This run uses the IHP SG13G2 PDK with a modified .lib file. The gates' delay, capacitance and power values were changed, so the results differ from those of the original IHP SG13G2. The other PDK files (.lef, .gds, wire RC) are unchanged.

### config.mk
export PLATFORM = ihp-sg13g2
export DESIGN_NAME = pixel_pio_receiver_flat
export DESIGN_NICKNAME = d
export VERILOG_FILES = /design/src/rtl/pixel_pio_receiver_if.sv /design/src/rtl/pixel_pio_receiver.sv /design/src/flat_wrapper.sv
export SDC_FILE = /design/constraint.sdc
export NUM_CORES = 1
export LEC_CHECK = 0
export ABC_AREA = 0
export BUFFER_PORTS_ARGS = -buffer_cell sg13g2_buf_4
export CORE_MARGIN = 20
export CORE_UTILIZATION = 50
export DETAILED_ROUTE_END_ITERATION = 6
export LIB_FILES = /design/modified/sg13g2_stdcell_typ_1p20V_25C.lib
export PLACE_DENSITY = 0.76
export SLEW_MARGIN = 20
export SYNTH_ARGS = -nofsm -noshare
export SYNTH_HDL_FRONTEND = slang
export SYNTH_SLANG_ARGS = --single-unit
### constraint.sdc
create_clock -name i_clk_clk -period 3.2 [get_ports i_clk_clk]
set_clock_uncertainty 0.15 [all_clocks]
set_input_delay 0.32 -clock i_clk_clk [delete_from_list [all_inputs] [get_ports i_clk_clk]]
set_output_delay 0.32 -clock i_clk_clk [all_outputs]
set_load 0.1 [all_outputs]
### src/rtl/pixel_pio_receiver_if.sv
// Bundles the HPS pixel PIO handshake and the frame-buffer write port.
// The receiver uses the slave view and the HPS/frame-buffer side uses the master view.
interface pixel_pio_receiver_if #(
    parameter int ADDR_W  = 19,
    parameter int OUT_BPC = 8
);
    logic [23:0]          pio_data;
    logic [3:0]           pio_status_w;
    logic [15:0]          pio_row;
    logic [3:0]           pio_status_r;
    logic [ADDR_W-1:0]    fb_addr;
    logic [3*OUT_BPC-1:0] fb_wdata;
    logic                 fb_we;
    logic                 fb_ready;
    logic                 frame_valid;

    modport master (
        output pio_data, pio_status_w, fb_ready,
        input  pio_row, pio_status_r, fb_addr, fb_wdata, fb_we, frame_valid
    );

    modport slave (
        input  pio_data, pio_status_w, fb_ready,
        output pio_row, pio_status_r, fb_addr, fb_wdata, fb_we, frame_valid
    );
endinterface

### src/rtl/pixel_pio_receiver.sv
// Receives toggle-handshaked RGB pixels from the HPS PIOs and writes them
// row-major into the frame buffer, reporting row and handshake status back.
//
// state   | meaning
// --------+--------------------------------------------------------------
// S_IDLE  | no frame active; toggles ignored until SOF
// S_RECV  | waiting for the data toggle to differ from the last one seen
// S_WRITE | fb_we high, holding addr/data until fb_ready
// S_DONE  | last pixel of the frame written; toggles ignored until SOF
module pixel_pio_receiver #(
    parameter int H_RES   = 640,
    parameter int V_RES   = 480,
    parameter int ADDR_W  = 19,
    parameter int OUT_BPC = 8
) (
    input logic                 i_clk_clk,
    input logic                 i_reset_reset,
    pixel_pio_receiver_if.slave io_bus
);
    localparam int XW = (H_RES > 1) ? $clog2(H_RES) : 1;
    localparam int YW = (V_RES > 1) ? $clog2(V_RES) : 1;
    localparam int DW = 3 * OUT_BPC;

    typedef enum logic [1:0] {S_IDLE, S_RECV, S_WRITE, S_DONE} state_t;

    state_t            r_state;
    state_t            w_state_nxt;
    logic [1:0]        r_rst_sync;
    logic              w_rst;
    logic [DW-1:0]     r_d_q;
    logic [2:0]        r_s_q;
    logic              r_sof_prev;
    logic [XW-1:0]     r_x;
    logic [YW-1:0]     r_y;
    logic [ADDR_W-1:0] r_addr;
    logic [DW-1:0]     r_wdata;
    logic              r_tog_seen;
    logic              r_ack;
    logic              r_frame_done;
    logic              r_overrun;
    logic              r_frame_valid;
    logic              w_abort;
    logic              w_sof;
    logic              w_tog_diff;
    logic              w_x_last;
    logic              w_y_last;
    logic              w_busy;

    // Reset asserts immediately but releases on a clock edge.
    always_ff @(posedge i_clk_clk or posedge i_reset_reset) begin
        if (i_reset_reset) begin
            r_rst_sync <= 2'b11;
        end else begin
            r_rst_sync <= {r_rst_sync[0], 1'b0};
        end
    end

    assign w_rst      = r_rst_sync[1];
    assign w_abort    = r_s_q[2];
    assign w_sof      = r_s_q[1] & ~r_sof_prev;
    assign w_tog_diff = r_s_q[0] != r_tog_seen;
    assign w_x_last   = r_x == XW'(H_RES - 1);
    assign w_y_last   = r_y == YW'(V_RES - 1);
    assign w_busy     = r_state == S_WRITE;

    always_ff @(posedge i_clk_clk or posedge w_rst) begin
        if (w_rst) begin
            r_state <= S_IDLE;
        end else begin
            r_state <= w_state_nxt;
        end
    end

    always_comb begin
        w_state_nxt = r_state;
        if (w_abort) begin
            w_state_nxt = S_IDLE;
        end else if (w_sof) begin
            w_state_nxt = S_RECV;
        end else begin
            case (r_state)
                S_RECV:  if (w_tog_diff) w_state_nxt = S_WRITE;
                S_WRITE: if (io_bus.fb_ready) w_state_nxt = (w_x_last && w_y_last) ? S_DONE : S_RECV;
                default: w_state_nxt = r_state;
            endcase
        end
    end

    always_ff @(posedge i_clk_clk or posedge w_rst) begin
        if (w_rst) begin
            r_d_q         <= '0;
            r_s_q         <= '0;
            r_sof_prev    <= 1'b0;
            r_x           <= '0;
            r_y           <= '0;
            r_addr        <= '0;
            r_wdata       <= '0;
            r_tog_seen    <= 1'b0;
            r_ack         <= 1'b0;
            r_frame_done  <= 1'b0;
            r_overrun     <= 1'b0;
            r_frame_valid <= 1'b0;
        end else begin
            // Only the kept MSBs of each channel are ever needed downstream.
            r_d_q         <= {io_bus.pio_data[23 -: OUT_BPC],
                              io_bus.pio_data[15 -: OUT_BPC],
                              io_bus.pio_data[7 -: OUT_BPC]};
            r_s_q         <= io_bus.pio_status_w[2:0];
            r_sof_prev    <= r_s_q[1];
            r_frame_valid <= 1'b0;
            if (w_abort) begin
                r_x    <= '0;
                r_y    <= '0;
                r_addr <= '0;
            end else if (w_sof) begin
                r_x          <= '0;
                r_y          <= '0;
                r_addr       <= '0;
                r_tog_seen   <= r_s_q[0];
                r_ack        <= r_s_q[0];
                r_frame_done <= 1'b0;
                r_overrun    <= 1'b0;
            end else begin
                case (r_state)
                    S_RECV: begin
                        if (w_tog_diff) begin
                            r_wdata    <= r_d_q;
                            r_tog_seen <= r_s_q[0];
                        end
                    end
                    S_WRITE: begin
                        if (w_tog_diff) r_overrun <= 1'b1;
                        if (io_bus.fb_ready) begin
                            r_ack <= r_tog_seen;
                            if (w_x_last) begin
                                r_x <= '0;
                                if (w_y_last) begin
                                    r_y           <= '0;
                                    r_addr        <= '0;
                                    r_frame_done  <= 1'b1;
                                    r_frame_valid <= 1'b1;
                                end else begin
                                    r_y    <= r_y + YW'(1);
                                    r_addr <= r_addr + ADDR_W'(1);
                                end
                            end else begin
                                r_x    <= r_x + XW'(1);
                                r_addr <= r_addr + ADDR_W'(1);
                            end
                        end
                    end
                    default: ;
                endcase
            end
        end
    end

    assign io_bus.pio_row      = 16'(r_y);
    assign io_bus.pio_status_r = {r_overrun, r_frame_done, w_busy, r_ack};
    assign io_bus.fb_addr      = r_addr;
    assign io_bus.fb_wdata     = r_wdata;
    assign io_bus.fb_we        = w_busy;
    assign io_bus.frame_valid  = r_frame_valid;
endmodule

### src/flat_wrapper.sv
// flat-port wrapper written by rule: the top's interface ports become plain ports
module pixel_pio_receiver_flat 
#(
    parameter int H_RES   = 640,
    parameter int V_RES   = 480,
    parameter int ADDR_W  = 19,
    parameter int OUT_BPC = 8
)
  (i_clk_clk, i_reset_reset, io_bus_pio_data, io_bus_pio_status_w, io_bus_fb_ready, io_bus_pio_row, io_bus_pio_status_r, io_bus_fb_addr, io_bus_fb_wdata, io_bus_fb_we, io_bus_frame_valid);
  pixel_pio_receiver_if #(.ADDR_W(ADDR_W), .OUT_BPC(OUT_BPC)) io_bus_i ();
  input logic i_clk_clk;
  input logic i_reset_reset;
  input wire logic [$bits(io_bus_i.pio_data)-1:0] io_bus_pio_data;
  input wire logic [$bits(io_bus_i.pio_status_w)-1:0] io_bus_pio_status_w;
  input wire logic [$bits(io_bus_i.fb_ready)-1:0] io_bus_fb_ready;
  output wire logic [$bits(io_bus_i.pio_row)-1:0] io_bus_pio_row;
  output wire logic [$bits(io_bus_i.pio_status_r)-1:0] io_bus_pio_status_r;
  output wire logic [$bits(io_bus_i.fb_addr)-1:0] io_bus_fb_addr;
  output wire logic [$bits(io_bus_i.fb_wdata)-1:0] io_bus_fb_wdata;
  output wire logic [$bits(io_bus_i.fb_we)-1:0] io_bus_fb_we;
  output wire logic [$bits(io_bus_i.frame_valid)-1:0] io_bus_frame_valid;
  assign io_bus_i.pio_data = io_bus_pio_data;
  assign io_bus_i.pio_status_w = io_bus_pio_status_w;
  assign io_bus_i.fb_ready = io_bus_fb_ready;
  assign io_bus_pio_row = io_bus_i.pio_row;
  assign io_bus_pio_status_r = io_bus_i.pio_status_r;
  assign io_bus_fb_addr = io_bus_i.fb_addr;
  assign io_bus_fb_wdata = io_bus_i.fb_wdata;
  assign io_bus_fb_we = io_bus_i.fb_we;
  assign io_bus_frame_valid = io_bus_i.frame_valid;
  pixel_pio_receiver #(.H_RES(H_RES), .V_RES(V_RES), .ADDR_W(ADDR_W), .OUT_BPC(OUT_BPC)) u_core (.i_clk_clk(i_clk_clk), .i_reset_reset(i_reset_reset), .io_bus(io_bus_i));
endmodule
### ihp-sg13g2_excerpts/config.mk
# Excerpt of ihp-sg13g2/config.mk
# The design's config.mk overrides what is set with ?=.
export DONT_USE_CELLS += \
sg13g2_lgcp_1 \
sg13g2_sighold \
sg13g2_slgcp_1 \
sg13g2_dfrbp_2
export CORE_MARGIN ?= 17.5
export PLACE_DENSITY ?= 0.65
export MIN_ROUTING_LAYER    ?= Metal2
export MAX_ROUTING_LAYER    ?= Metal5
### ihp-sg13g2_excerpts/tech.lef
# Excerpt of ihp-sg13g2/lef/sg13g2_tech.lef
LAYER Metal2
  TYPE ROUTING ;
  DIRECTION VERTICAL ;
  PITCH 0.48 ;
  WIDTH 0.20 ;
END Metal2
LAYER Metal3
  TYPE ROUTING ;
  DIRECTION HORIZONTAL ;
  PITCH 0.42 ;
  WIDTH 0.20 ;
END Metal3
LAYER Metal4
  TYPE ROUTING ;
  DIRECTION VERTICAL ;
  PITCH 0.48 ;
  WIDTH 0.20 ;
END Metal4
LAYER Metal5
  TYPE ROUTING ;
  DIRECTION HORIZONTAL ;
  PITCH 0.42 ;
  WIDTH 0.20 ;
END Metal5
# Excerpt of ihp-sg13g2/lef/sg13g2_stdcell.lef
SITE CoreSite
  CLASS CORE ;
  SIZE 0.48 BY 3.78 ;
END CoreSite
### ihp-sg13g2_excerpts/setRC.tcl
# Excerpt of ihp-sg13g2/setRC.tcl
# Resistance in kohm and capacitance in pF, per um of wire. Final timing uses extracted values instead.
set_layer_rc -layer Metal2 -resistance 2.53519E-03 -capacitance 1.69121E-04
set_layer_rc -layer Metal3 -resistance 1.54329E-03 -capacitance 1.82832E-04
set_layer_rc -layer Metal4 -resistance 6.31424E-04 -capacitance 1.66454E-04
set_layer_rc -layer Metal5 -resistance 6.84051E-04 -capacitance 8.57431E-05
set_wire_rc -signal -resistance 2.07259E-03 -capacitance 1.73072E-04
set_wire_rc -clock -resistance 2.48603E-03 -capacitance 1.44812E-04
### ihp-sg13g2_excerpts/modified/cells.lib
/* modified .lib (not the original values) */
/* An excerpt, not the whole library; the values are the modified ones that the flow read. It holds,
   for a selection of cell families, the type with the most instances after synthesis (run 1). It
   also covers part of the worst setup path after layout (run 1). Some of that path's arcs have
   their delay table, with only the index points near the path's slews and loads. Where several
   tables fit an arc's edges, the slowest sets its delay; tables that set no delay on this path are
   left out. Further tables are examples, with their first few index points only. Everything else is
   left out. */
/* /design/modified/sg13g2_stdcell_typ_1p20V_25C.lib (modified) */
library (sg13g2_stdcell_typ_1p20V_25C) {
  delay_model : table_lookup;
  capacitive_load_unit (1,pf);
  leakage_power_unit : "1pW";
  time_unit : "1ns";
  voltage_unit : "1V";
  nom_voltage : 1.2;
  power_lut_template (POWER_7x7ds1) {
    variable_1 : input_transition_time;
    variable_2 : total_output_net_capacitance;
  }
  lu_table_template (TIMING_DELAY_7x7ds1) {
    variable_1 : input_net_transition;
    variable_2 : total_output_net_capacitance;
  }
  power_lut_template (passive_POWER_7x1ds1) {
    variable_1 : input_transition_time;
  }
  cell (sg13g2_a21oi_1) {
    area : 9.072;
    cell_leakage_power : 76.6996;
    pin (Y) {
      direction : "output";
      function : "!((A1*A2)+B1)";
      timing () {
        related_pin : "A1";
        timing_sense : negative_unate;
        timing_type : combinational;
        cell_rise (TIMING_DELAY_7x7ds1) {
          index_1 ("0.0186, 0.0966");
          index_2 ("0.001, 0.0234, 0.039");
          values ( \
            "0.0370591, 0.141175, 0.212301", \
            "0.0573918, 0.166818, 0.238279" \
          );
        }
      }
    }
    pin (A1) {
      direction : "input";
      capacitance : 0.00256183;
    }
    pin (A2) {
      direction : "input";
      capacitance : 0.00259207;
    }
    pin (B1) {
      direction : "input";
      capacitance : 0.00244655;
    }
  }
  cell (sg13g2_and3_1) {
    area : 12.7008;
    cell_leakage_power : 105.597;
    pin (X) {
      direction : "output";
      function : "(A*B*C)";
      timing () {
        related_pin : "A";
        timing_sense : positive_unate;
        timing_type : combinational;
        cell_rise (TIMING_DELAY_7x7ds1) {
          index_1 ("0.0186, 0.0966, 0.174");
          index_2 ("0.001, 0.0234, 0.039");
          values ( \
            "0.0665263, 0.122476, 0.155009", \
            "0.090058, 0.146385, 0.179131", \
            "0.107188, 0.164651, 0.197413" \
          );
        }
      }
    }
    pin (A) {
      direction : "input";
      capacitance : 0.00256108;
    }
    pin (B) {
      direction : "input";
      capacitance : 0.00253955;
    }
    pin (C) {
      direction : "input";
      capacitance : 0.0025477;
    }
  }
  cell (sg13g2_buf_1) {
    area : 7.2576;
    cell_leakage_power : 46.3331;
    pin (X) {
      direction : "output";
      function : "A";
      timing () {
        related_pin : "A";
        timing_sense : positive_unate;
        timing_type : combinational;
        cell_rise (TIMING_DELAY_7x7ds1) {
          index_1 ("0.3294, 0.6408");
          index_2 ("0.0234, 0.039, 0.0648");
          values ( \
            "0.188515, 0.228953, 0.295551", \
            "0.231577, 0.271669, 0.338182" \
          );
        }
      }
    }
    pin (A) {
      direction : "input";
      capacitance : 0.00235393;
    }
  }
  cell (sg13g2_dfrbpq_1) {
    area : 48.9888;
    cell_leakage_power : 387.992;
    pin (Q) {
      direction : "output";
      function : "IQ";
      timing () {
        related_pin : "CLK";
        timing_sense : non_unate;
        timing_type : rising_edge;
        cell_fall (TIMING_DELAY_7x7ds1) {
          index_1 ("0.0186, 0.0966");
          index_2 ("0.0234, 0.039, 0.0648");
          values ( \
            "0.250942, 0.292477, 0.361031", \
            "0.296224, 0.337924, 0.406441" \
          );
        }
      }
    }
    pin (CLK) {
      direction : "input";
      capacitance : 0.00304665;
      internal_power () {
        rise_power (passive_POWER_7x1ds1) {
          index_1 ("0.0186, 0.0966");
          values ( \
            "0.0153551, 0.0148181" \
          );
        }
      }
    }
    pin (D) {
      direction : "input";
      capacitance : 0.00156158;
    }
    pin (RESET_B) {
      direction : "input";
      capacitance : 0.00559533;
    }
    ff (IQ,IQN) {
      clear : "RESET_B'";
      clocked_on : "CLK";
      next_state : "D";
    }
  }
  cell (sg13g2_inv_1) {
    area : 5.4432;
    cell_leakage_power : 28.9815;
    pin (Y) {
      direction : "output";
      function : "!(A)";
      timing () {
        related_pin : "A";
        timing_sense : negative_unate;
        timing_type : combinational;
        cell_rise (TIMING_DELAY_7x7ds1) {
          index_1 ("0.0186, 0.0966, 0.174, 0.3294");
          index_2 ("0.001, 0.0234, 0.039");
          values ( \
            "0.0189195, 0.0781051, 0.117886", \
            "0.0366467, 0.117189, 0.158555", \
            "0.0455026, 0.148148, 0.194338", \
            "0.056534, 0.19604, 0.254301" \
          );
        }
      }
    }
    pin (A) {
      direction : "input";
      capacitance : 0.00286745;
    }
  }
  cell (sg13g2_mux2_1) {
    area : 18.144;
    cell_leakage_power : 96.0722;
    pin (X) {
      direction : "output";
      function : "(!S*A0)+(S*A1)";
      timing () {
        related_pin : "S";
        timing_sense : negative_unate;
        timing_type : combinational;
        when : "(A0 * !A1)";
        cell_fall (TIMING_DELAY_7x7ds1) {
          index_1 ("0.0966, 0.174, 0.3294");
          index_2 ("0.001, 0.0234");
          values ( \
            "0.151353, 0.209437", \
            "0.170074, 0.228055", \
            "0.196928, 0.254991" \
          );
        }
      }
      internal_power () {
        related_pin : "S";
        rise_power (POWER_7x7ds1) {
          index_1 ("0.0186, 0.0966");
          index_2 ("0.001, 0.0234");
          values ( \
            "0.00943984, 0.00983566", \
            "0.00934485, 0.0097206" \
          );
        }
      }
    }
    pin (A0) {
      direction : "input";
      capacitance : 0.00311422;
    }
    pin (A1) {
      direction : "input";
      capacitance : 0.00323076;
    }
    pin (S) {
      direction : "input";
      capacitance : 0.00565635;
    }
  }
  cell (sg13g2_nand2_1) {
    area : 7.2576;
    cell_leakage_power : 37.373;
    pin (Y) {
      direction : "output";
      function : "!(A*B)";
      timing () {
        related_pin : "A";
        timing_sense : negative_unate;
        timing_type : combinational;
        cell_fall (TIMING_DELAY_7x7ds1) {
          index_1 ("0.0186, 0.0966, 0.174");
          index_2 ("0.001, 0.0234");
          values ( \
            "0.019597, 0.0806923", \
            "0.0344053, 0.107639", \
            "0.0427523, 0.130779" \
          );
        }
      }
    }
    pin (A) {
      direction : "input";
      capacitance : 0.00314566;
    }
    pin (B) {
      direction : "input";
      capacitance : 0.00324615;
    }
  }
  cell (sg13g2_nor2_1) {
    area : 7.2576;
    cell_leakage_power : 32.3402;
    pin (Y) {
      direction : "output";
      function : "!(A+B)";
      internal_power () {
        related_pin : "B";
        rise_power (POWER_7x7ds1) {
          index_1 ("0.0186, 0.0966, 0.174");
          index_2 ("0.001, 0.0234");
          values ( \
            "0.00234026, 0.00277798", \
            "0.00225287, 0.00251261", \
            "0.00241431, 0.00248944" \
          );
        }
      }
    }
    pin (A) {
      direction : "input";
      capacitance : 0.00255417;
    }
    pin (B) {
      direction : "input";
      capacitance : 0.00245201;
    }
  }
  cell (sg13g2_nor3_1) {
    area : 9.072;
    pin (Y) {
      direction : "output";
      function : "!(A+B+C)";
      timing () {
        related_pin : "A";
        timing_sense : negative_unate;
        timing_type : combinational;
        cell_rise (TIMING_DELAY_7x7ds1) {
          index_1 ("0.0186, 0.0966");
          index_2 ("0.001, 0.0234, 0.039");
          values ( \
            "0.0713929, 0.25631, 0.383292", \
            "0.0951762, 0.281775, 0.409155" \
          );
        }
      }
    }
    pin (A) {
      direction : "input";
      capacitance : 0.00252922;
    }
    pin (B) {
      direction : "input";
      capacitance : 0.0025387;
    }
    pin (C) {
      direction : "input";
      capacitance : 0.00243496;
    }
  }
  cell (sg13g2_o21ai_1) {
    area : 9.072;
    cell_leakage_power : 102.578;
    pin (Y) {
      direction : "output";
      function : "!((A1+A2)*B1)";
      timing () {
        related_pin : "A1";
        timing_sense : negative_unate;
        timing_type : combinational;
        cell_rise (TIMING_DELAY_7x7ds1) {
          index_1 ("0.0186, 0.0966");
          index_2 ("0.001, 0.0234");
          values ( \
            "0.0521364, 0.174429", \
            "0.0743717, 0.199705" \
          );
        }
      }
    }
    pin (A1) {
      direction : "input";
      capacitance : 0.00394471;
    }
    pin (A2) {
      direction : "input";
      capacitance : 0.0039085;
    }
    pin (B1) {
      direction : "input";
      capacitance : 0.00375527;
    }
  }
  cell (sg13g2_or3_1) {
    area : 12.7008;
    cell_leakage_power : 57.3038;
    pin (X) {
      direction : "output";
      function : "(A+B+C)";
      timing () {
        related_pin : "A";
        timing_sense : positive_unate;
        timing_type : combinational;
        cell_rise (TIMING_DELAY_7x7ds1) {
          index_1 ("0.0186, 0.0966, 0.174");
          index_2 ("0.001, 0.0234");
          values ( \
            "0.0658475, 0.134841", \
            "0.107551, 0.176947", \
            "0.135904, 0.206413" \
          );
        }
      }
    }
    pin (A) {
      direction : "input";
      capacitance : 0.0022051;
    }
    pin (B) {
      direction : "input";
      capacitance : 0.00214849;
    }
    pin (C) {
      direction : "input";
      capacitance : 0.00204262;
    }
  }
  cell (sg13g2_tiehi) {
    area : 7.2576;
    cell_leakage_power : 36.5816;
    pin (L_HI) {
      direction : "output";
      function : "1";
    }
  }
  cell (sg13g2_xor2_1) {
    area : 14.5152;
    cell_leakage_power : 83.1677;
    pin (X) {
      direction : "output";
      function : "(A^B)";
      timing () {
        related_pin : "A";
        timing_sense : non_unate;
        timing_type : combinational;
        cell_rise (TIMING_DELAY_7x7ds1) {
          index_1 ("0.0186, 0.0966, 0.174");
          index_2 ("0.001, 0.0234, 0.039");
          values ( \
            "0.0446319, 0.144907, 0.213585", \
            "0.0663781, 0.170063, 0.238965", \
            "0.079686, 0.191239, 0.260717" \
          );
        }
      }
    }
    pin (A) {
      direction : "input";
      capacitance : 0.00689432;
    }
    pin (B) {
      direction : "input";
      capacitance : 0.00616273;
    }
  }
}
Results with the modified .lib:
# == The excerpt's cells in the synthesized netlist (run 1) ==
# synth_cell_usage
lib_cell,n,area_um2
dfrbpq_1,99,4849.9
nor2_1,35,254.0
mux2_1,26,471.7
nand2_1,22,159.7
a21oi_1,19,172.4
o21ai_1,19,172.4
inv_1,19,103.4
xor2_1,14,203.2
buf_1,14,101.6
nor3_1,8,72.6
or3_1,4,50.8
and3_1,2,25.4
tiehi,1,7.3
other types (18),85,977.9
total,367,7622.3

# == Worst setup path after layout (run 1), arc by arc ==
# Extracted parasitics: loads include the wires, and delays are computed at the effective capacitance, not at the whole load.
# layout_launch
path_type,register to register
launch_clk_at_ns,0.3112
# layout_path_arcs
lib_cell,pins,edges,wire_delay_in_ns,input_slew_ns,fanout,load_pF,cell_delay_ns,out_arrival_ns
dfrbpq_1,CLK -> Q,rise -> fall,0.0000,0.0336,8,0.0300,0.2770,0.5882
inv_1,A -> Y,fall -> rise,0.0003,0.1168,4,0.0144,0.0903,0.6788
nand2_1,A -> Y,rise -> fall,0.0001,0.0758,3,0.0130,0.0679,0.7468
nor3_1,A -> Y,fall -> rise,0.0001,0.0591,6,0.0363,0.3738,1.1208
buf_1,A -> X,rise -> rise,0.0011,0.4398,8,0.0581,0.2927,1.4146
mux2_1,S -> X,rise -> fall,0.0012,0.2250,1,0.0047,0.1884,1.6042
# layout_capture
arrival_time_ns,1.6042
t_required_ns,3.2246
slack_ns,1.6204

Results with the modified .lib:
==> impl_summary.txt, run 1 <==
----------------------------------------------------
[Status]
  Result of the run ... finished, violations left
  Violated checks ... max-fanout violations

[GRT]
  Global-route congestion overflow total ... 0
  Largest net degree at the start of global routing ... 17
  Gr usage total ... 7.407%
  First-pass GRT wire length ... between 20 and 25 mm
  Vias in the first global route ... 3215
  Number of antenna violations at the first check in global routing ... 0

[Final layout]
  Storage cell area ... 0.004850 sq mm
  Share of post-route cells with drive strength above 1 ... a little over a fifth
  Number of fill cells ... 633
  Number of inserted diodes ... 0
  Total number of nets in the final design ... about 540
  Area of the multi-input gates ... between 0.002 and 0.0025 sq mm
  Finished Cell Area ... just under 0.01 sq mm
  Area growth from synthesis to layout ... 28.76%

[Die]
  Die extent in x ... around 160 um
  Top-level port count ... 96
  Overall die area ... ~0.027 sq mm
  Row count ... 31
  Height of the die ... 163.5 um
  Initial Util ... 52.94%
  # Taps ... 0
  Floorplan Core Area ... ~0.014 sq mm

[Worst setup path]
  Startpoint kind of the worst setup timing path ... flip-flop
  Crit Path Class ... reg -> reg
  List of cells traversed by the critical path ... inv_1, nand2_1, nor3_1, buf_1, mux2_1
  Worst r2r dst ... u_core.io_bus.fb_wdata[3]
  Maximum single-stage delay on the critical path ... roughly 370 ps
  Critical path endpoint category ... flip-flop
  Flop2flop setup slack ... 1620 ps
  Required arrival time at the worst endpoint ... roughly 3200 ps
  Critical path fanouts, max ... 8
  Worst-path cell with the longest stage delay ... nor3_1
  Startpoint of the worst register-to-register path ... u_core.r_s_q[2]
  WP data arrival ... 1600 ps
  Logic depth of the worst register-to-register path ... 5

[STA]
  Post-layout min period ... approximately 1600 ps
  Pins over their fanout limit ... 1
  Setup TNS ... 0 ps
  Final number of hold-violating endpoints ... 0
  Post-route fraction of the period consumed by the critical path ... between 40% and 50%
  Peak Freq ... roughly 630 MHz
  Setup ws final ... 1620 ps
  Rel. slew slack ... roughly 82%
  Setup repair after global routing missed its margin ... no
  Final setup violation count ... 0
  Pins Over Slew Limit ... 0
  Slew at the pin closest to its max-slew limit ... 439.8 ps

[Placement]
  Cell area reported after detailed placement ... 0.008911 sq mm
  Pre-CTS setup slack ... between 1500 and 2000 ps
  Final GP Congestion ... between 0.5 and 0.6
  Detailed placer's ending HPWL ... 10.45 mm
  Count of buffers from port buffering ... 87

[Routing]
  Number of violations reported at the end of detailed-routing iteration 0 ... around 150
  First-pass detailed-route iteration total ... 4
  DRC violations left ... 0
  Detailed-route via count ... around 3000
  Vias per cell ... approximately 5.8
  Routed WL ... between 10 and 15 mm
  ANT nets after route ... 0
  Average detailed-routed wire length per instance ... roughly 27 um

[Pwr]
  Power Dens Cells ... between 400 and 500 mW/mm^2
  Worst ir drop on vdd ... between 7 and 8 mV
  Leakage power total ... around 220 nW
  Tot Pwr ... about 4.6 mW

[Synth]
  Post-synthesis share of cell area spent on xor and xnor gates ... ~4.4%
  FF+latch count, synth ... 99
  Leading cell types by total area after synthesis ... dfrbpq_1 (64%), mux2_1 (6.2%), nor2_1 (3.3%), xor2_1 (2.7%), nand4_1 (2.3%)
  Share of the synthesized area in compound gates (AO/OA/AOI/OAI) ... roughly 5%
  Synthesized instance count ... between 300 and 400
  Count of unique library cells instantiated by Yosys ... 31
  Most frequent cells after synthesis ... dfrbpq_1 (99), nor2_1 (35), mux2_1 (26)
  Post-Syn Area per Cell ... around 21 sq um
  Simple-Gate Fraction of Synth Area ... approximately 16%
  Cell area after technology mapping ... between 0.007 and 0.008 sq mm
  Dominant combinational cell family by area after synthesis ... simple AND/OR/NAND/NOR gates
  Most used DFF post-synth ... dfrbpq_1
  Syn. warnings ... 1
  Share of the synthesized area in the top cell type ... a little under two thirds
  Most numerous cell in the Yosys netlist ... dfrbpq_1
  Post-synthesis cell type with the largest combined area ... dfrbpq_1
  Register area share after synthesis ... 63.63%
  Proportion of synthesized area in mux cells ... between 6 and 7%

[Clock tree]
  Clock latency at the later pin of the worst-skew pair ... just over 300 ps
  H-tree lvl count ... 4
  TritonCTS clock tree ... done
  Number of buffers on the longest clock path ... 2
  Clock Sink Count ... just under 100
  CTS Buf Count ... 17
  Post-CTS Setup Inserts ... 0
  CTS clock-pin slew for the worst setup and hold paths ... approximately 40 ps
  Clock Root Buffer ... buf_4

[Min path]
  Worst hold-check path type ... in -> reg
  Hold path startpoint ... io_bus_fb_ready
  Number of stages on the worst hold path ... 4
  Endpoint, Worst Hold ... u_core.io_bus.fb_addr[12]

[Run]
  Count of max-cap constraint violations ... 0

----------------------------------------------------
-- cells by family (layout without fill, tap and decap cells) --
logic type             Yosys count  in the layout
XOR/XNOR                        23             23
AO/OA/AOI/OAI                   41             41
multiplexers                    26             26
AND/OR/NAND/NOR                134            134
buffers and inverters           42            192
other                            2              8
flip-flops                      99             99
-- what timing repair did --
action	4_1_cts	5_1_grt
hold endpoints to repair	27	0
gates resized for setup	0	0
hold buffers	27	0
-- worst max-delay path by stage --
stage	from	end	slack (ps)
after floorplan	u_core.r_rst_sync[1]	u_core.io_bus.fb_addr[0]	370
after global placement	u_core.r_s_q[2]	u_core.io_bus.fb_wdata[6]	1580
after detailed placement	u_core.r_s_q[2]	u_core.io_bus.fb_wdata[3]	1580
after CTS	u_core.r_s_q[2]	u_core.io_bus.fb_wdata[3]	1570
after global routing	u_core.r_s_q[2]	u_core.io_bus.fb_wdata[3]	1440
final	u_core.r_s_q[2]	u_core.io_bus.fb_wdata[3]	1620
-- layout make-up --
cell class / instances / area share, %
clock buffers: 17 / 3.993
clock inverters: 13 / 0.7210
inverters: 19 / 1.054
multi-input cells: 224 / 24.72
flip-flops and latches: 99 / 49.42
tie cells: 8 / 0.5916
repair buffers: 143 / 19.50
-- through the flow --
step | instances | hold WS, ps | util, %
finish | 523 | 67.11 | 68.16
floorplan | 373 | 72.09 | -
global route | 523 | 52.55 | 68.16
detailed placement | 466 | 80.19 | 61.88
global placement | 466 | 76.04 | 61.88
CTS | 523 | 59.90 | 68.16
-- state kept, by name, summed over array words and instances (netlist names) --
name and flops:
u_core.io_bus.fb_wdata 24, u_core.r_d_q 24, u_core.io_bus.fb_addr 19, u_core.r_x 10
u_core.r_y 9, u_core.r_s_q 3, u_core.r_rst_sync 2, u_core.r_state 2
u_core.io_bus.frame_valid 1, u_core.r_ack 1, u_core.r_frame_done 1, u_core.r_overrun 1
u_core.r_sof_prev 1, u_core.r_tog_seen 1
-- report_power, final --
group	switching [mW]	internal, mW	total, mW
Sequential	0.0675	2.62	2.69
Combinational	0.645	0.348	0.994
Clock	0.320	0.570	0.890
Total	1.03	3.54	4.57
-- worst max-delay path, delay by kind of cell, from the launching register on --
kind | cells | cell delay [ps]
AND/OR/NAND/NOR | 2 | 440
buffers and inverters | 2 | 380
flip-flops | 1 | 280
multiplexers | 1 | 190
-- metal layers --
layer / part of all wire (%) / wire [um] / GRT usage [%] / up-vias
Metal5: 0 / 0 / 0 / -
Metal3: 46 / 6524 / 11.78 / 54
Metal4: 2.2 / 318 / 0 / 0
Metal2: 52 / 7428 / 18.63 / 1364
Metal1: - / - / - / 1627
-- placed cells by master (no fill, tap or decap), types with 3 or more instances in the layout --
master         netlist  final
dfrbpq_1            99     99
or3_1                4      4
buf_4                3     88
dlygate4sd3_1        0     27
nor2b_1              3      3
nand3b_1             3      3
buf_1               14     29
nand2_1             22     22
nor4_1               8      8
mux2_1              26     26
nand2b_1             6      6
nor3_1               8      8
tielo                1      7
nor2_1              35     35
nand4_1             16     16
o21ai_1             19     19
xor2_1              14     14
inv_1               19     32
buf_8                2     16
xnor2_1              9      9
a21oi_1             19     19
nand3_1             19     19
(Power assumes the default switching activity.)
==> run 2, diff against run 1 <==
--- a/config.mk
+++ b/config.mk
@@ -5,13 +5,13 @@
 export SDC_FILE = /design/constraint.sdc
 export NUM_CORES = 1
 export LEC_CHECK = 0
-export ABC_AREA = 0
+export ABC_AREA = 1
 export BUFFER_PORTS_ARGS = -buffer_cell sg13g2_buf_4
 export CORE_MARGIN = 20
-export CORE_UTILIZATION = 50
+export CORE_UTILIZATION = 48
 export DETAILED_ROUTE_END_ITERATION = 6
 export LIB_FILES = /design/modified/sg13g2_stdcell_typ_1p20V_25C.lib
-export PLACE_DENSITY = 0.76
+export PLACE_DENSITY = 0.77
 export SLEW_MARGIN = 20
 export SYNTH_ARGS = -nofsm -noshare
 export SYNTH_HDL_FRONTEND = slang
==> constraint.sdc (replaced) <==
create_clock -name i_clk_clk -period 1.4 [get_ports i_clk_clk]
set_clock_uncertainty 0.15 [all_clocks]
set_input_delay 0.14 -clock i_clk_clk [delete_from_list [all_inputs] [get_ports i_clk_clk]]
set_output_delay 0.14 -clock i_clk_clk [all_outputs]
set_load 0.1 [all_outputs]
Results with the modified .lib:
==> run 2 against run 1 <==
  * The run still ends with max-fanout violations unresolved
  * Sequential power up 140%
  * Die area up 0.25%
  * Register-to-register slack worse by 1500 ps
  * Sequential share of layout area down 0.15 points
  * Largest cell class unchanged
  * Final cell count up 4.0%
  * First-iteration DRC count down 46%
  * Clock power up 130%
  * Wire length down 2.1%
  * Final area up 0.37%
==> impl_summary.txt, run 2 <==
----------------------------------------------------
[Status]
  Result of the run ... finished, violations left
  Violated checks ... max-fanout violations

[Routing]
  Number of violations reported at the end of detailed-routing iteration 0 ... 81
  Average detailed-routed wire length per instance ... ~26 um
  Vias per cell ... 5.531
  Detailed-route via count ... between 3000 and 4000
  Routed WL ... ~14 mm
  DRC violations left ... 0
  ANT nets after route ... 0
  First-pass detailed-route iteration total ... 4

[STA]
  Rel. slew slack ... 91.05%
  Pins Over Slew Limit ... 0
  Setup ws final ... 73.07 ps
  Setup TNS ... 0 ps
  Post-layout min period ... ~1300 ps
  Setup repair after global routing missed its margin ... yes
  Post-route fraction of the period consumed by the critical path ... a little over nine tenths
  Slew at the pin closest to its max-slew limit ... between 200 and 250 ps
  Peak Freq ... ~750 MHz
  Final setup violation count ... 0
  Pins over their fanout limit ... 1
  Final number of hold-violating endpoints ... 0

[Clock tree]
  Number of buffers on the longest clock path ... 2
  CTS Buf Count ... 17
  CTS clock-pin slew for the worst setup and hold paths ... ~40 ps
  H-tree lvl count ... 4
  Clock latency at the later pin of the worst-skew pair ... 310 ps
  TritonCTS clock tree ... done
  Clock Root Buffer ... buf_4
  Clock Sink Count ... 99

[Die]
  Row count ... 32
  # Taps ... 0
  Height of the die ... between 150 and 200 um
  Top-level port count ... 96
  Floorplan Core Area ... roughly 0.015 sq mm
  Initial Util ... between 40% and 50%
  Overall die area ... around 0.027 sq mm
  Die extent in x ... between 150 and 200 um

[GRT]
  Vias in the first global route ... ~3100
  Number of antenna violations at the first check in global routing ... 0
  Gr usage total ... 7.013%
  Global-route congestion overflow total ... 0
  Metal3 routing resource usage after global routing ... between 10% and 20%
  Metal2 demand-to-capacity share in global routing ... 18.48%
  Metal4 routing resource usage after global routing ... 0%
  First-pass GRT wire length ... between 20 and 25 mm
  Top Usage Layer GRT ... Metal2
  Largest net degree at the start of global routing ... 17

[Pwr]
  Internal power summed over all cells ... 8.416 mW
  Combinational power share ... between 20% and 30%
  Worst ir drop on vdd ... 19.15 mV
  Share of total power in the clock network ... between 15 and 20%
  Leakage power total ... between 200 and 250 nW
  Sw Share ... approximately a quarter
  Reported net switching power ... about 2.7 mW
  Sequential group share of total power ... approximately 57%
  Power Dens Cells ... 1130 mW/mm^2

[Worst setup path]
  WP data arrival ... 1340 ps
  Crit Path Class ... reg -> reg
  Startpoint kind of the worst setup timing path ... flip-flop
  Critical path fanouts, max ... 7
  Required arrival time at the worst endpoint ... 1410 ps
  Flop2flop setup slack ... around 73 ps
  Critical path endpoint category ... flip-flop

[Synth]
  Most frequent cells after synthesis ... dfrbpq_1 (99), inv_1 (46), nand2_1 (45)
  Leading cell types by total area after synthesis ... dfrbpq_1 (66%), mux2_1 (6.7%), nand2_1 (4.4%), inv_1 (3.4%), o21ai_1 (3.1%)
  Syn. warnings ... 1
  Share of the synthesized area in the top cell type ... between 60% and 70%
  Register area share after synthesis ... around 66%
  Most used DFF post-synth ... dfrbpq_1
  Count of unique library cells instantiated by Yosys ... 31
  Most numerous cell in the Yosys netlist ... dfrbpq_1
  Cell area after technology mapping ... roughly 0.0073 sq mm
  FF+latch count, synth ... a little under 100
  Synthesized instance count ... between 300 and 400
  Post-synthesis cell type with the largest combined area ... dfrbpq_1
  Post-Syn Area per Cell ... 20.17 sq um

[Placement]
  Final GP Congestion ... between 0.5 and 0.6
  Pre-CTS setup slack ... around 76 ps
  Count of buffers from port buffering ... between 80 and 90
  Detailed placer's ending HPWL ... 10.15 mm

[Final layout]
  Total number of nets in the final design ... between 500 and 600
  Number of inserted diodes ... 0
  Share of post-route cells with drive strength above 1 ... 25.55%
  Area growth from synthesis to layout ... 34.18%
  Most common library cell in the layout ignoring fill and taps ... dfrbpq_1
  Post-layout utilization of the core ... ~66%
  Leading cell types in the layout, fill and taps excluded ... dfrbpq_1 (97), buf_4 (89), inv_1 (59)

[Min path]
  Worst hold-check path type ... reg -> reg

[Run]
  Count of max-cap constraint violations ... 0

----------------------------------------------------
run 2: final timing paths:
check,endpoint,from,cells past startpoint
max in group asynchronous,u_core.io_bus.fb_wdata[6],u_core.r_rst_sync[1],2
setup reg to reg,u_core.r_y[4],u_core.r_x[2],11
hold reg to reg,u_core.r_sof_prev,u_core.r_s_q[1],0
min in group asynchronous,u_core.r_rst_sync[0],i_reset_reset,3
hold / removal,u_core.r_sof_prev,u_core.r_s_q[1],0
setup / recovery,u_core.r_y[4],u_core.r_x[2],11
run 2: cell families after synthesis:
family / Yosys count / synth area share, %
buf+inv: 64 / 5.512
xor+xnor: 5 / 0.9886
other cells: 2 / 0.1977
mux: 27 / 6.673
compound gates: 42 / 5.560
simple gates: 125 / 15.00
flops: 99 / 66.07
run 2: final cells by class:
cell class                 count  area [sq um]
fill                         643          5071
sequential                    99          4854
timing repair buffer         160          2121
multi-input combinational    199          2090
clock buffer                  17         391.9
inverter                      48         264.9
clock inverter                13         70.76
tie                            8         58.06
run 2: routing by layer:
metal   up-vias  routed length (um)
Metal2     1367                7859
Metal5        -                   0
Metal1     1609                   -
Metal3       33                5965
Metal4        0                 153
run 2: per-stage QoR:
stage          power, mW  cells  hold WS [ps]  area [sq um]
2_1_floorplan      8.145    370         28.68          7386
3_3_place_gp       9.001    482         76.83          8869
3_5_place_dp       9.039    482         85.29          8869
4_1_cts            11.14    541         104.2          9805
5_1_grt            11.37    544         96.32          9850
6_report           11.13    544         105.5          9850
run 2: worst max-delay path, stage by stage, from the launching register on:
cell and delay (ps):
dfrbpq_2 230, nand3_1 80, nor2_2 80, nand2_2 50
nor2_2 70, nand2_2 40, nor4_2 170, nand2_2 60
nand2_2 50, buf_1 90, nand2_1 50, a22oi_1 50
run 2: timing repair:
action	in CTS	in global routing
hold endpoints to repair	40	0
hold buffers	29	0
resized for setup	0	6
endpoints found under the setup margin	0	20
setup buffers	0	3
run 2: power groups by stage:
stage	logic (mW)	registers (mW)	clock network, mW
floorplan	0.523	7.62	0
global placement	2.64	6.36	0
detailed placement	2.67	6.37	0
CTS	2.75	6.32	2.07
global route	2.83	6.36	2.18
finish	2.75	6.33	2.05
==> run 3, diff against run 2 <==
--- a/config.mk
+++ b/config.mk
@@ -8,10 +8,10 @@
 export ABC_AREA = 1
 export BUFFER_PORTS_ARGS = -buffer_cell sg13g2_buf_4
 export CORE_MARGIN = 20
-export CORE_UTILIZATION = 48
+export CORE_UTILIZATION = 50
 export DETAILED_ROUTE_END_ITERATION = 6
 export LIB_FILES = /design/modified/sg13g2_stdcell_typ_1p20V_25C.lib
-export PLACE_DENSITY = 0.77
+export PLACE_DENSITY = 0.76
 export SLEW_MARGIN = 20
 export SYNTH_ARGS = -nofsm -noshare
 export SYNTH_HDL_FRONTEND = slang
==> constraint.sdc (replaced) <==
create_clock -name i_clk_clk -period 1.67 [get_ports i_clk_clk]
set_clock_uncertainty 0.15 [all_clocks]
set_input_delay 0.167 -clock i_clk_clk [delete_from_list [all_inputs] [get_ports i_clk_clk]]
set_output_delay 0.167 -clock i_clk_clk [all_outputs]
set_load 0.1 [all_outputs]
Results with the modified .lib:
==> run 3 against run 2 <==
  * Largest cell class unchanged
  * The run still ends with max-fanout violations unresolved
  * Worst hold slack lost 19 ps
  * Largest power group unchanged
  * Clock-buffer cell count is the same
  * Setup slack improved by 110 ps
  * Final cell count is 3.3% lower
  * Combinational power down 18%
  * Critical path depth increased by 1
==> impl_summary.txt, run 3 (synthesized netlist as in run 2, its figures left out) <==
----------------------------------------------------
[Pwr]
  Sequential group share of total power ... between 50% and 60%
  Worst ir drop on vdd ... roughly 11 mV
  Combinational power share ... about 24%
  Leakage power total ... approximately 220 nW
  Share of total power in the clock network ... 18.4%
  Internal power summed over all cells ... between 7 and 8 mW
  Reported net switching power ... 2.222 mW
  Power Dens Cells ... around 960 mW/mm^2
  Sw Share ... about a quarter
  Tot Pwr ... approximately 9.3 mW

[GRT]
  Metal3 routing resource usage after global routing ... 10.14%
  Gr usage total ... under 10%
  Top Usage Layer GRT ... Metal2
  Metal2 demand-to-capacity share in global routing ... around 18%
  First-pass GRT wire length ... a little over 20 mm
  Number of antenna violations at the first check in global routing ... 0
  Global-route congestion overflow total ... 0
  Metal4 routing resource usage after global routing ... 0%
  Largest net degree at the start of global routing ... 17
  Vias in the first global route ... around 3000

[Clock tree]
  H-tree lvl count ... 4
  CTS Buf Count ... 17
  Number of buffers on the longest clock path ... 2
  Clock Sink Count ... 99
  CTS clock-pin slew for the worst setup and hold paths ... 40 ps
  Post-CTS Setup Inserts ... 0
  Clock Root Buffer ... buf_4
  TritonCTS clock tree ... done
  Clock latency at the later pin of the worst-skew pair ... between 300 and 400 ps

[Run]
  Count of max-cap constraint violations ... 0

[Final layout]
  Total number of nets in the final design ... ~550
  Post-layout utilization of the core ... 68.07%
  Share of post-route cells with drive strength above 1 ... between 20% and 30%
  Finished Cell Area ... 0.009649 sq mm
  Number of fill cells ... between 600 and 700
  Most common library cell in the layout ignoring fill and taps ... dfrbpq_1
  Number of inserted diodes ... 0
  Area growth from synthesis to layout ... 31.44%
  Storage cell area ... ~0.0049 sq mm
  Leading cell types in the layout, fill and taps excluded ... dfrbpq_1 (98), buf_4 (89), inv_1 (59)
  Area of the multi-input gates ... approximately 0.0021 sq mm

[Placement]
  Pre-CTS setup slack ... between 150 and 200 ps
  Final GP Congestion ... around 0.52
  Cell area reported after detailed placement ... approximately 0.0087 sq mm
  Count of buffers from port buffering ... just under 90
  Detailed placer's ending HPWL ... between 9 and 10 mm

[Die]
  Initial Util ... about half
  Floorplan Core Area ... ~0.014 sq mm
  # Taps ... 0
  Top-level port count ... 96
  Height of the die ... approximately 160 um
  Overall die area ... about 0.026 sq mm
  Row count ... 31
  Die extent in x ... between 150 and 200 um

[Worst setup path]
  Startpoint kind of the worst setup timing path ... flip-flop
  WP data arrival ... ~1500 ps
  Required arrival time at the worst endpoint ... 1690 ps
  Critical path fanouts, max ... 8
  Crit Path Class ... reg -> reg
  Critical path endpoint category ... flip-flop

[Routing]
  Routed WL ... 12.75 mm
  Average detailed-routed wire length per instance ... between 20 and 25 um
  First-pass detailed-route iteration total ... 4
  Vias per cell ... around 5.5
  Detailed-route via count ... a little under 3000
  ANT nets after route ... 0
  DRC violations left ... 0
  Number of violations reported at the end of detailed-routing iteration 0 ... between 100 and 150

[STA]
  Post-route fraction of the period consumed by the critical path ... roughly nine tenths
  Setup ws final ... between 150 and 200 ps
  Slew at the pin closest to its max-slew limit ... 290.1 ps
  Peak Freq ... ~670 MHz
  Pins Over Slew Limit ... 0
  Final number of hold-violating endpoints ... 0
  Rel. slew slack ... between 80% and 90%
  WHS ... roughly 87 ps
  Final setup violation count ... 0
  Pins over their fanout limit ... 1
  Post-layout min period ... around 1500 ps
  Setup repair after global routing missed its margin ... no

[Status]
  Result of the run ... finished, violations left
  Violated checks ... max-fanout violations

[Min path]
  Worst hold-check path type ... reg -> reg

----------------------------------------------------
run 3: area by class of cell:
class | count | share of cell area, %
clock inverter | 13 | 0.7334
timing repair buffer | 142 | 20.10
inverter | 48 | 2.745
tie | 8 | 0.6017
clock buffer | 17 | 4.062
multi-input combinational | 199 | 21.47
sequential | 99 | 50.28
run 3: what timing repair did:
action,in CTS,in global routing
gates resized for setup,0,0
hold endpoints to repair,39,0
hold buffers,29,0
run 3: path summary, 6_finish.rpt:
path                       slack [ps]                         end  depth (start not counted)                  from
hold / removal                     90        u_core.r_rst_sync[1]                          0  u_core.r_rst_sync[0]
setup / recovery                  180    u_core.io_bus.fb_addr[2]                         12         u_core.r_x[0]
min in group asynchronous         280    u_core.io_bus.fb_addr[5]                          0  u_core.r_rst_sync[1]
setup reg to reg                  180    u_core.io_bus.fb_addr[2]                         12         u_core.r_x[0]
max in group asynchronous         590  u_core.io_bus.fb_wdata[21]                          2  u_core.r_rst_sync[1]
hold reg to reg                    90        u_core.r_rst_sync[1]                          0  u_core.r_rst_sync[0]
run 3: power by group through the flow:
stage | registers (mW) | clock network (mW) | logic [mW]
final | 5.30 | 1.70 | 2.26
after CTS | 5.30 | 1.74 | 2.27
after global placement | 5.33 | 0 | 2.19
after global routing | 5.34 | 1.81 | 2.33
after floorplan | 6.39 | 0 | 0.438
after detailed placement | 5.35 | 0 | 2.20
run 3: per-layer routing:
layer	wire, um	vias up	part of all wire (%)
Metal1	-	1569	-
Metal2	7391	1280	58
Metal3	5270	34	41
Metal4	79	2	0.62
Metal5	7	-	0.055
run 3: through the flow:
step | std cells | setup TNS (ps)
2_1_floorplan | 370 | -8272
6_report | 526 | 0
3_5_place_dp | 467 | 0
3_3_place_gp | 467 | 0
4_1_cts | 526 | 0
5_1_grt | 526 | 0
run 3: critical path, stage by stage, from the launching register on:
cell	delay, ps
dfrbpq_1	270
nand3_1	120
nor2_2	80
nand2_2	50
nor2_2	60
nand2_2	70
nor4_2	130
nand2_2	60
nand2_2	50
buf_2	100
nand2_1	90
inv_2	70
nor3_1	40
